## config.mk

```make
export PLATFORM = asap7
export DESIGN_NAME = scan_ctrl
export DESIGN_NICKNAME = d
export VERILOG_FILES = /design/src/rtl/scan_ctrl_pkg.sv /design/src/rtl/scan_ctrl_cnt.sv /design/src/rtl/scan_ctrl.sv
export SDC_FILE = /design/constraint.sdc
export NUM_CORES = 1
export LEC_CHECK = 0
export ABC_AREA = 1
export BUFFER_PORTS_ARGS = -buffer_cell BUFx3_ASAP7_75t_R
export CAP_MARGIN = 25
export CELL_PAD_IN_SITES_DETAIL_PLACEMENT = 1
export CELL_PAD_IN_SITES_GLOBAL_PLACEMENT = 1
export CORE_UTILIZATION = 45
export CORNER = BC
export DETAILED_ROUTE_END_ITERATION = 7
export GPL_TIMING_DRIVEN = 1
export PLACE_DENSITY = 0.84
export REMOVE_ABC_BUFFERS = 1
export SYNTH_ARGS = -nofsm -noshare
export SYNTH_HDL_FRONTEND = slang
export SYNTH_SLANG_ARGS = --single-unit
```

## constraint.sdc

```tcl
# times in ps, capacitances in fF
create_clock -name clk -period 260 [get_ports clk]
set_input_delay 0 -clock clk [delete_from_list [all_inputs] [get_ports clk]]
set_output_delay 0 -clock clk [all_outputs]
set_load 3 [all_outputs]
```

## src/rtl/scan_ctrl_pkg.sv

```systemverilog
// scan_ctrl_pkg: shared state encoding and limits for the scan chain controller.
package scan_ctrl_pkg;
  typedef enum logic [2:0] {IDLE, LOAD, CAPTURE, UNLOAD, DONE} state_t;
  localparam int CAP_MAX = 15;
endpackage

```

## src/rtl/scan_ctrl_cnt.sv

```systemverilog
// scan_ctrl_cnt: clearable up-counter that stops at a programmable terminal value.
module scan_ctrl_cnt #(
  parameter int W = 4
) (
  input  logic         clk,
  input  logic         rst_n,
  input  logic         clr,
  input  logic         en,
  input  logic [W-1:0] last,
  output logic         tc
);
  logic [W-1:0] cnt;
  assign tc = cnt == last;
  always_ff @(posedge clk or negedge rst_n)
    if (!rst_n) cnt <= '0;
    else if (clr) cnt <= '0;
    else if (en && !tc) cnt <= cnt + 1'b1;
endmodule

```

## src/rtl/scan_ctrl.sv

```systemverilog
// scan_ctrl: loads a pattern into a scan chain, pulses capture, unloads the response.
// Optional response compare enabled by defining SCAN_CTRL_COMPARE_EN.
module scan_ctrl
  import scan_ctrl_pkg::*;
#(
  parameter int CHAIN_LEN  = 8,
  parameter int CAP_CYCLES = 1
) (
  input  logic                 clk,
  input  logic                 rst_n,
  input  logic                 start,
  input  logic [CHAIN_LEN-1:0] pattern,
  input  logic                 scan_out,
`ifdef SCAN_CTRL_COMPARE_EN
  input  logic [CHAIN_LEN-1:0] expected,
  output logic                 mismatch,
`endif
  output logic                 scan_en,
  output logic                 scan_in,
  output logic                 busy,
  output logic                 done,
  output logic [CHAIN_LEN-1:0] response
);
  localparam int CAP = CAP_CYCLES > CAP_MAX ? CAP_MAX : CAP_CYCLES;
  // wide enough to count either the shift phases or the capture phase
  localparam int WL = $clog2(CHAIN_LEN + 1);
  localparam int WC = $clog2(CAP + 1);
  localparam int W = WL > WC ? WL : WC;
  localparam logic [W-1:0] LEN_LAST = W'(CHAIN_LEN - 1);
  localparam logic [W-1:0] CAP_LAST = W'(CAP - 1);
  state_t state, nxt;
  logic [CHAIN_LEN-1:0] sr;
  logic [CHAIN_LEN:0] shifted;
  logic [W-1:0] last;
  logic tc, clr, en, accept;
  assign scan_in = sr[CHAIN_LEN-1];
  always_comb begin
    accept = state == IDLE && start;
    last = state == CAPTURE ? CAP_LAST : LEN_LAST;
    nxt = state == IDLE ? (start ? LOAD : IDLE) :
          state == LOAD ? (tc ? CAPTURE : LOAD) :
          state == CAPTURE ? (tc ? UNLOAD : CAPTURE) :
          state == UNLOAD ? (tc ? DONE : UNLOAD) : IDLE;
    clr = nxt != state;
    en = state inside {LOAD, CAPTURE, UNLOAD};
    shifted = {response, scan_out};
  end
  scan_ctrl_cnt #(.W(W)) u_cnt (
    .clk  (clk),
    .rst_n(rst_n),
    .clr  (clr),
    .en   (en),
    .last (last),
    .tc   (tc)
  );
  always_ff @(posedge clk or negedge rst_n)
    if (!rst_n) begin
      state    <= IDLE;
      sr       <= '0;
      response <= '0;
      scan_en  <= 1'b0;
      busy     <= 1'b0;
      done     <= 1'b0;
    end else begin
      state   <= nxt;
      scan_en <= nxt == LOAD || nxt == UNLOAD;
      busy    <= nxt != IDLE;
      done    <= nxt == DONE;
      if (accept) sr <= pattern;
      else if (state == LOAD) sr <= sr << 1;
      if (state == UNLOAD) response <= shifted[CHAIN_LEN-1:0];
    end
`ifdef SCAN_CTRL_COMPARE_EN
  logic [CHAIN_LEN-1:0] exp_r;
  always_ff @(posedge clk or negedge rst_n)
    if (!rst_n) begin
      exp_r    <= '0;
      mismatch <= 1'b0;
    end else if (accept) begin
      exp_r    <= expected;
      mismatch <= 1'b0;
    end else if (state == UNLOAD && tc) mismatch <= shifted[CHAIN_LEN-1:0] != exp_r;
`endif
endmodule

```

# Yosys cells after proc, flatten, opt, wreduce, memory -nomap -nowiden
# Index checks and enable logic that the tools add are counted.
word_totals:
  input_bits: 12
  ff_bits: 26
  word_cells: 38
  output_inout_bits: 12
classes:
  n_addsub: 1
  eq_ne: 8
  n_reduce_logical: 9
  n_mux: 13
op_table:
  columns: ["op", "n"]
  rows:
  - ["3-bit 2-to-1 mux", 6]
  - ["8-bit 2-to-1 mux", 2]
  - ["3-bit by 2-bit == test with 1-bit output (second input constant)", 3]
  - ["4-bit 2-to-1 mux", 2]
  - ["3-bit by 1-bit == test with 1-bit output (second input constant)", 2]
  - ["3-bit nonzero test", 2]
  - ["4-bit by 1-bit adder with 4-bit output (second input constant)", 1]
  - ["4-bit by 3-bit == test with 1-bit output", 1]
  - ["2-bit nonzero test", 2]
  - ["3-bit == test (second input constant)", 1]
  - ["3-bit zero test", 1]
  - ["3-bit inequality test", 1]
  - ["1-bit logical AND", 2]
  - ["1-bit 2-to-1 mux", 2]
  - ["2-bit 2-to-1 mux", 1]
  - ["1-bit zero test", 1]
  - ["1-bit logical OR", 1]

# Logic depth before layout (Yosys ltp)
# Gate-level depths: netlist of the first run.
logic_depth:
  ltp_word: 10
  mapped_depth: 10

# Cells and area by module
# A second synthesis of the first run with hierarchy kept.
hier_totals:
  cells_unflattened: 157
  hier_area_um2: 21.462
modules_own_cells:
  columns: ["mod", "area_per_inst_um2", "seq_area_each_um2", "instances", "cells_each"]
  rows:
  - ["scan_ctrl", 15.644, 7.582, 1, 113]
  - ["scan_ctrl_cnt", 5.817, 1.516, 1, 44]

# Worst setup path before layout of the first run
# Ideal clock, no wire load.
synth_path:
  path_type: "reg2reg"
  startpoint: "reg, netlist name done"
  endpoint: "reg u_cnt.cnt[1]"
  path_slack_ps: 66.6
  period_less_slack_ps: 193.4
  t_required_ps: 244.9
  t_arrival_ps: 178.3
  stages_incl_launch_ff: 8
  setup_ps: 15.1
  cell_sequence: "DFFASRHQNx1 NAND2x2 NOR2x2 OAI21x1 OAI21x1 OAI21x1 OAI21x1 NOR2x1"
synth_rtl:
  columns: ["element", "line_no", "text"]
  rows:
  - ["end signal: assignment", "scan_ctrl_cnt.sv:17", "else if (en && !tc) cnt <= cnt + 1'b1;"]
  - ["end: declaration", "scan_ctrl_cnt.sv:12", "logic [W-1:0] cnt;"]

==> results of run 1 <==
==> power by group <==
part / switching, W / leakage (nW) / internal [W]
logic: 0.000271 / 8.68 / 0.000192
registers: 0.0000673 / 2.64 / 0.000209
clock network: 0.0000428 / 0.283 / 0.0000331
==> stage by stage <==
step / util / setup slack, ps / total power, W
global placement: 0.578 / 55.2 / 0.000692
finish: 0.640 / 42.6 / 0.000816
floorplan: - / 62.7 / 0.000616
global route: 0.640 / 35.1 / 0.000845
detailed placement: 0.578 / 51.4 / 0.000701
CTS: 0.638 / 48.2 / 0.000809
==> per-layer routing <==
layer / vias up / routed length (µm) / global-route usage
M1: 540 / - / -
M2: 786 / 150 / 0.152
M3: 62 / 227 / 0.179
M4: 17 / 24 / 0.0171
M5: 0 / 17 / 0.0254
M6: 0 / 0 / 0
M7: - / 0 / 0
==> how the worst min path moves through the flow <==
stage,endpoint,cells past startpoint
after floorplan,busy,0
after global placement,response[3],1
after detailed placement,response[2],1
after CTS,sr[3],4
after global routing,response[3],4
final,sr[5],4
==> kinds of logic (layout without fill, tap and decap cells) <==
family,count (synthesis),after routing,synth area share
compound gates,33,33,0.198
buf+inv,31,84,0.0871
flops,24,24,0.472
xor+xnor,1,1,0.00833
simple gates,41,41,0.232
other cells,1,24,0.00227
==> state kept, by name, indices dropped and copies added (netlist names) <==
name       count
busy           1
done           1
state          2
response       8
sr             8
u_cnt.cnt      4
==> final cells by class <==
class                           count  area [µm²]
Timing Repair Buffer               52        4.13
Multi-Input combinational cell     75        8.44
Tap cell                           46        1.34
Sequential cell                    24        9.10
Tie cell                           24        1.05
Inverter                           28        1.31
Clock buffer                        4       0.394
Fill cell                         321        14.5
==> worst max-delay path, delay by kind of cell, from the launching register on <==
kind,cells,cell delay (ps)
AND/OR/NAND/NOR,3,78
flip-flops,1,74
buffers and inverters,2,31
AO/OA/AOI/OAI,1,20
==> placed cells by master, fill, tap and decap left out, drive strengths merged <==
| cell type | instances |
|---|---|
| AND2 | 1 |
| AND3 | 1 |
| AND4 | 1 |
| AO21 | 9 |
| AO22 | 1 |
| AO221 | 6 |
| AOI21 | 6 |
| BUF | 56 |
| DFFASRHQN | 24 |
| INV | 28 |
| NAND2 | 8 |
| NAND3 | 1 |
| NOR2 | 27 |
| NOR3 | 2 |
| OAI21 | 10 |
| OAI22 | 1 |
| TIEHI | 24 |
| XNOR2 | 1 |
==> out/summary.txt, run 1 <==
register area share after synthesis - 0.472
Cell Chain, Critical Path - INVx4, NOR2x2, NAND2x2, AND2x2, AO221x1, BUFx2
Yosys reg bits - 24
post-CTS sizing - 0
Main synth FF type - DFFASRHQNx1
worst skew pair latency - 37 ps
Slew HR - 0.746
Die H - 8.54 µm
core outline area - 40.2 µm²
gr usage total - 0.0774
Worst Max-Slew Pin Slew - 81.4 ps
Reg2Reg Setup Slack - 43 ps
CP endpoint - sr[4]
# rows - 23
H-tree Lvls - 1
Setup TNS - 0 ps
unrepaired setup endpoints after global routing - no
Post-Syn Area - 19.3 µm²
Hold Crit Class - in -> async
Crit. Startpoint - done
run status - completed
final WL - 420 µm
post-synth top area share - 0.472
syn_area_per_cell - 0.147 µm²
total clock sinks - 24
max cap viols - 0
TritonCTS clock tree - done
I/O pin cnt - 24
R2R Path End - sr[4]
placed cell area - 23.3 µm²
RR Startpoint - done
Worst Skew - 3.87 ps
Lkg Pwr - 11.6 nW
post-DR wirelength/cell - 1.66 µm
clock-pin transition on the worst setup and hold timing paths - 31 ps
vias in the first global route - 1408
WS Path Type - reg -> reg
Synth area leaders - DFFASRHQNx1 47%, NOR2x1 10%, OAI21x1 6.1%, INVx1 5.5%, AO221x1 4.5%
vias per cell - 5.55
Synth Warn # - 1
Fin. Hold Viols - 0
Detail Placement HPWL - 262 µm
Ant. Diodes - 0
area leader, netlist - DFFASRHQNx1
initial core utilization - 0.479
R2R depth - 6
# DRC - 0
design area - 25.8 µm²
Max Transition Viols Final - 0
Synth async-reset ratio - 1.00
Die W - 8.54 µm
worst path arrival time - 242 ps
PwrDens - 31700 nW/µm²
fin cells - 253
first-pass GRT wire length - 677 µm
CP Launch Type - register
fmax - 4600 MHz
Setup Fix Bufs, Post-CTS - 0
synth-to-layout area growth - 33.8%
largest vdd supply drop - 0.00729 V
share of cells above drive strength 1 - 0.348
grt total ovfl - 0
Tmin final - 217 ps
Iter 0 DRT Violations - 16
Placed Cells incl. Taps - 220
Worst path slowest cell - DFFASRHQNx1
synth cell count leaders - 24 x DFFASRHQNx1, 24 x INVx1, 23 x NOR2x1
Final nets - 220
max incr delay on CP - 74 ps
DR pass1 iterations - 2
post-synthesis cell count - 131
CP Max Fanout - 10
CTS Buffer Depth - 2
die area - 73.0 µm²
final setup vio count - 0
Synth cell types - 23
Root Driver - BUFx2
cts hold-fix bufs - 28
Vias - 1405
Critical Path End Type - register
PortBufs - 23
GP Congestion - 0.498
CP required - 285 ps
largest net degree at the start of global routing - 25
hold_ws - 2.50 ps
total CTS buffers - 3
ANT nets after route - 0
post-route clock period utilization - 0.836
Power figures use the tool's default switching activity.
==> inputs of run 2 (changes only) <==
==> constraint.sdc (replaced) <==
# times in ps, capacitances in fF
create_clock -name clk -period 225 [get_ports clk]
set_input_delay 0 -clock clk [delete_from_list [all_inputs] [get_ports clk]]
set_output_delay 0 -clock clk [all_outputs]
set_load 3 [all_outputs]
==> out/summary.txt, run 2 (synthesized netlist as in run 1, its figures left out) <==
Worst path slowest cell - DFFASRHQNx1 (unchanged)
Detail Placement HPWL - 281 µm (was 262 µm)
total CTS buffers - 3 (unchanged)
final setup vio count - 0 (unchanged)
Critical Path End Type - register (unchanged)
unrepaired setup endpoints after global routing - no (unchanged)
I/O pin cnt - 24 (unchanged)
final WL - 433 µm (was 420 µm)
commonest non-fill, non-tap cell in the layout - BUFx2 (unchanged)
Vias - 1404 (was 1405)
PwrDens - 36500 nW/µm² (was 31700 nW/µm²)
largest net degree at the start of global routing - 25 (unchanged)
clock-pin transition on the worst setup and hold timing paths - 31 ps (about the same)
fin cells - 256 (was 253)
synth-to-layout area growth - 34.6% (was 33.8%)
run status - completed (unchanged)
# DRC - 0 (unchanged)
GP Congestion - 0.488 (was 0.498)
Worst Skew - 3.06 ps (was 3.87 ps)
commonest non-fill, non-tap cells in the layout - 32 x BUFx2, 26 x BUFx3, 24 x INVx1, 24 x DFFASRHQNx1, 24 x TIEHIx1 (was 32 x BUFx2, 24 x INVx1, 24 x DFFASRHQNx1, 24 x TIEHIx1)
share of cells above drive strength 1 - 0.357 (was 0.348)
worst path arrival time - 247 ps (was 242 ps)
CP required - 261 ps (was 285 ps)
total clock sinks - 24 (unchanged)
Slew HR - 0.738 (was 0.746)
die area - 73.0 µm² (unchanged)
Hold Crit Class - in -> async (unchanged)
vias in the first global route - 1505 (was 1408)
PortBufs - 23 (unchanged)
Ant. Diodes - 0 (unchanged)
Worst Max-Slew Pin Slew - 83.9 ps (was 81.4 ps)
Die W - 8.54 µm (unchanged)
Lkg Pwr - 11.8 nW (was 11.6 nW)
Util after Layout - 0.644 (was 0.640)
max incr delay on CP - 75 ps (was 74 ps)
max cap viols - 0 (unchanged)
grt total ovfl - 0 (unchanged)
CTS Buffer Depth - 2 (unchanged)
Cell Chain, Critical Path - AND4x1, INVx1, AND2x2, AO221x1, BUFx2 (was INVx4, NOR2x2, NAND2x2, AND2x2, AO221x1, BUFx2)
Final nets - 223 (was 220)
gr usage total - 0.0823 (was 0.0774)
largest vdd supply drop - 0.00960 V (was 0.00729 V)
Die H - 8.54 µm (unchanged)
Fin. Hold Viols - 0 (unchanged)
Max Transition Viols Final - 0 (unchanged)
# rows - 23 (unchanged)
CP Launch Type - register (unchanged)
H-tree Lvls - 1 (unchanged)
post-DR wirelength/cell - 1.69 µm (was 1.66 µm)
Setup Fix Bufs, Post-CTS - 0 (unchanged)
Setup TNS - 0 ps (unchanged)
vias per cell - 5.48 (was 5.55)
WS Path Type - reg -> reg (unchanged)
post-route clock period utilization - 0.937 (was 0.836)
DR pass1 iterations - 3 (was 2)
Root Driver - BUFx2 (unchanged)
Largest regs - response: 8 flops, sr: 8 flops, u_cnt.cnt: 4 flops (unchanged)
initial core utilization - 0.479 (unchanged)
first-pass GRT wire length - 717 µm (was 677 µm)
CP Max Fanout - 9 (was 10)
Iter 0 DRT Violations - 16 (unchanged)
fmax - 4740 MHz (was 4600 MHz)
Tmin final - 211 ps (was 217 ps)
worst skew pair latency - 37 ps (about the same)
ANT nets after route - 0 (unchanged)
core outline area - 40.2 µm² (unchanged)
Placed Cells incl. Taps - 223 (was 220)
TritonCTS clock tree - done (unchanged)
## run 2: layout make-up
class                   count  area [µm²]
tie cells                  24        1.05
clock buffers               3       0.219
fillers                   310        14.3
repair buffers             55        4.39
flip-flops and latches     24        9.10
multi-input cells          75        8.44
inverters                  28        1.31
well taps                  46        1.34
clock inverters             1      0.0729
## run 2: where the power goes
part	internal (W)	switching (W)
clock	0.0000210	0.0000519
sequential	0.000242	0.0000729
combinational	0.000237	0.000323
## run 2: per-stage QoR
stage | hold slack [ps] | setup WS, ps | instance area (µm²) | power [W]
after floorplan | -16.9 | 27.7 | 19.9 | 0.000712
after global placement | 5.76 | 27.4 | 23.5 | 0.000814
after detailed placement | 5.56 | 22.5 | 23.5 | 0.000827
after CTS | 2.79 | 17.4 | 25.9 | 0.000941
after global routing | 2.28 | 8.63 | 25.9 | 0.000982
final | 1.29 | 14.2 | 25.9 | 0.000947
## run 2: timing repair
| item | 4_1_cts | 5_1_grt |
|---|---|---|
| gates resized for setup | 0 | 0 |
| hold buffers | 29 | 0 |
| hold endpoints to repair | 33 | 0 |
## run 2: final timing paths
| check | start | slack [ps] | to | cells after the start |
|---|---|---|---|---|
| worst max-delay path | done | 14 | sr[3] | 5 |
| worst min-delay path | rst_n | 1 | response[3] | 4 |
| worst max register to register | done | 14 | sr[3] | 5 |
| worst min register to register | sr[6] | 44 | sr[6] | 1 |
| max in group asynchronous | rst_n | 201 | sr[0] | 4 |
| min in group clk | scan_out | 5 | response[0] | 5 |
## run 2: critical path, delay by kind of cell, from the launching register on
family | cells | cell delay (ps)
buffers and inverters | 2 | 31
flip-flops | 1 | 75
AND/OR/NAND/NOR | 2 | 78
AO/OA/AOI/OAI | 1 | 25
## run 2: layer usage
metal	wire [µm]	track usage	vias up
M1	-	-	546
M2	143	0.159	786
M3	239	0.186	56
M4	27	0.0195	16
M5	22	0.0335	0
M6	0	0	0
M7	0	0	-
==> inputs of run 3 (changes only) <==
--- a/config.mk
+++ b/config.mk
@@ -10,12 +10,13 @@
 export CAP_MARGIN = 25
 export CELL_PAD_IN_SITES_DETAIL_PLACEMENT = 1
 export CELL_PAD_IN_SITES_GLOBAL_PLACEMENT = 1
-export CORE_UTILIZATION = 45
+export CORE_UTILIZATION = 35
 export CORNER = BC
 export DETAILED_ROUTE_END_ITERATION = 7
 export GPL_TIMING_DRIVEN = 1
-export PLACE_DENSITY = 0.84
+export PLACE_DENSITY = 0.69
 export REMOVE_ABC_BUFFERS = 1
+export SKIP_LAST_GASP = 1
 export SYNTH_ARGS = -nofsm -noshare
 export SYNTH_HDL_FRONTEND = slang
 export SYNTH_SLANG_ARGS = --single-unit
==> out/summary.txt, run 3 (synthesized netlist as in run 1, its figures left out) <==
placed cell area - 23.8 µm² (was 23.5 µm²)
Die H - 9.42 µm (was 8.54 µm)
PwrDens - 35400 nW/µm² (was 36500 nW/µm²)
die area - 88.7 µm² (was 73.0 µm²)
clock-pin transition on the worst setup and hold timing paths - 30 ps (was 31 ps)
Worst path slowest cell - DFFASRHQNx1 (unchanged)
TritonCTS clock tree - done (unchanged)
Worst Skew - 3.93 ps (was 3.06 ps)
Die W - 9.42 µm (was 8.54 µm)
design area - 26.0 µm² (was 25.9 µm²)
RR Startpoint - done (unchanged)
ANT nets after route - 0 (unchanged)
H-tree Lvls - 1 (unchanged)
I/O pin cnt - 24 (unchanged)
Hold Crit Class - in -> reg (was in -> async)
final WL - 355 µm (was 433 µm)
R2R Path End - u_cnt.cnt[1] (was sr[3])
Filler Cells Inserted - 375 (was 310)
CP required - 249 ps (was 261 ps)
CTS Buffer Depth - 2 (unchanged)
CP Launch Type - register (unchanged)
unrepaired setup endpoints after global routing - no (unchanged)
M4 WL - 17 µm (was 27 µm)
Detail Placement HPWL - 266 µm (was 281 µm)
R2R depth - 7 (was 5)
Fin. Hold Viols - 0 (unchanged)
final setup vio count - 0 (unchanged)
synth-to-layout area growth - 35.1% (was 34.6%)
Worst Max-Slew Pin Slew - 78.2 ps (was 83.9 ps)
total clock sinks - 24 (unchanged)
CP endpoint - u_cnt.cnt[1] (was sr[3])
Largest delay share family, worst path - compound AO/OA/AOI/OAI gates (was simple AND/OR/NAND/NOR gates)
most frequent CP cell - OAI21x1
vias per cell - 5.38 (was 5.48)
Ant. Diodes - 0 (unchanged)
# rows - 27 (was 23)
DR pass1 iterations - 4 (was 3)
buffers and inverters on the worst path - 0 (was 2)
core outline area - 53.5 µm² (was 40.2 µm²)
# DRC - 0 (unchanged)
commonest non-fill, non-tap cell in the layout - BUFx2 (unchanged)
wl on M2 - 131 µm (was 143 µm)
Setup TNS - 0 ps (unchanged)
GP Congestion - 0.525 (was 0.488)
share of cells above drive strength 1 - 0.351 (was 0.357)
Slew HR - 0.756 (was 0.738)
largest vdd supply drop - 0.00590 V (was 0.00960 V)
fmax - 4870 MHz (was 4740 MHz)
initial core utilization - 0.360 (was 0.479)
area occupied by multi-input gates - 8.44 µm² (unchanged)
Reg2Reg Setup Slack - 20 ps (was 14 ps)
register area - 9.10 µm² (unchanged)
Setup Fix Bufs, Post-CTS - 0 (unchanged)
Iter 0 DRT Violations - 25 (was 16)
gr usage total - 0.0548 (was 0.0823)
CP Max Fanout - 6 (was 9)
post-route clock period utilization - 0.912 (was 0.937)
Tmin final - 205 ps (was 211 ps)
Root Driver - BUFx2 (unchanged)
commonest non-fill, non-tap cells in the layout - 31 x BUFx2, 26 x BUFx3, 24 x INVx1, 24 x DFFASRHQNx1, 24 x TIEHIx1 (was 32 x BUFx2, 26 x BUFx3, 24 x INVx1, 24 x DFFASRHQNx1, 24 x TIEHIx1)
Lkg Pwr - 11.7 nW (was 11.8 nW)
Crit. Startpoint - done (unchanged)
Largest regs - response: 8 flops, sr: 8 flops, u_cnt.cnt: 4 flops (unchanged)
max incr delay on CP - 72 ps (was 75 ps)
WS Path Type - reg -> reg (unchanged)
PortBufs - 23 (unchanged)
total CTS buffers - 3 (unchanged)
worst skew pair latency - 36 ps (was 37 ps)
Critical Path End Type - register (unchanged)
vias in the first global route - 1453 (was 1505)
grt total ovfl - 0 (unchanged)
Cell Chain, Critical Path - NAND2x2, NOR2x2, OAI21x1, OAI21x1, OAI21x1, OAI21x1, NOR2x1 (was AND4x1, INVx1, AND2x2, AO221x1, BUFx2)
CP Depth - 7 (was 5)
first-pass GRT wire length - 625 µm (was 717 µm)
Final nets - 222 (was 223)
post-DR wirelength/cell - 1.35 µm (was 1.69 µm)
Vias - 1410 (was 1404)
Max Transition Viols Final - 0 (unchanged)
worst path arrival time - 229 ps (was 247 ps)
WL M3 - 193 µm (was 239 µm)
largest net degree at the start of global routing - 25 (unchanged)
run status - completed (unchanged)
max cap viols - 0 (unchanged)
run 3: cell count changes in the layout (fill, tap and decap cells not counted), sizes merged:
cell	previous run	this run
BUF	58	57
INV	29	28
run 3: cell type report:
class / count / share of cell area
clock buffer: 3 / 0.00841
inverter: 28 / 0.0504
multi-input combinational: 75 / 0.325
sequential: 24 / 0.350
tap: 54 / 0.0605
tie: 24 / 0.0404
timing repair buffer: 54 / 0.166
run 3: worst min-delay path by stage:
stage / startpoint / endpoint / slack [ps] / depth (start not counted)
2_1_floorplan: rst_n / busy / -17 / 0
3_3_place_gp: rst_n / response[1] / 6 / 1
3_5_place_dp: rst_n / response[1] / 6 / 1
4_1_cts: pattern[1] / sr[1] / 0.6 / 4
5_1_grt: pattern[1] / sr[1] / 1 / 4
6_report: pattern[1] / sr[1] / 1 / 4
run 3: power by group:
group / switching, W / internal, W
combinational: 0.000311 / 0.000234
sequential: 0.0000703 / 0.000242
clock: 0.0000467 / 0.0000184
run 3: metrics by stage:
stage | utilization | hold WS (ps) | setup WS (ps) | instances | total power [W]
after global routing | 0.486 | 1.02 | 11.8 | 262 | 0.000961
after detailed placement | 0.444 | 6.18 | 21.4 | 231 | 0.000826
after floorplan | - | -16.9 | 27.7 | 151 | 0.000712
after global placement | 0.444 | 6.21 | 27.1 | 231 | 0.000815
final | 0.486 | 0.999 | 19.8 | 262 | 0.000922
after CTS | 0.486 | 0.581 | 17.0 | 262 | 0.000929
run 3: timing repair:
action,4_1_cts,5_1_grt
hold buffers,28,0
hold endpoints to repair,33,0
resized for setup,0,0
run 3: per-layer routing:
| layer | global-route usage | share of wire |
|---|---|---|
| M7 | 0 | 0 |
| M6 | 0 | 0 |
| M5 | 0.0209 | 0.037 |
| M4 | 0.0112 | 0.048 |
| M3 | 0.120 | 0.54 |
| M2 | 0.112 | 0.37 |
run 3: worst register-to-register path, delay by kind of cell, from the launching register on:
kind | cells | stage delay [ps]
compound gates | 4 | 79
flops | 1 | 72
simple gates | 3 | 43
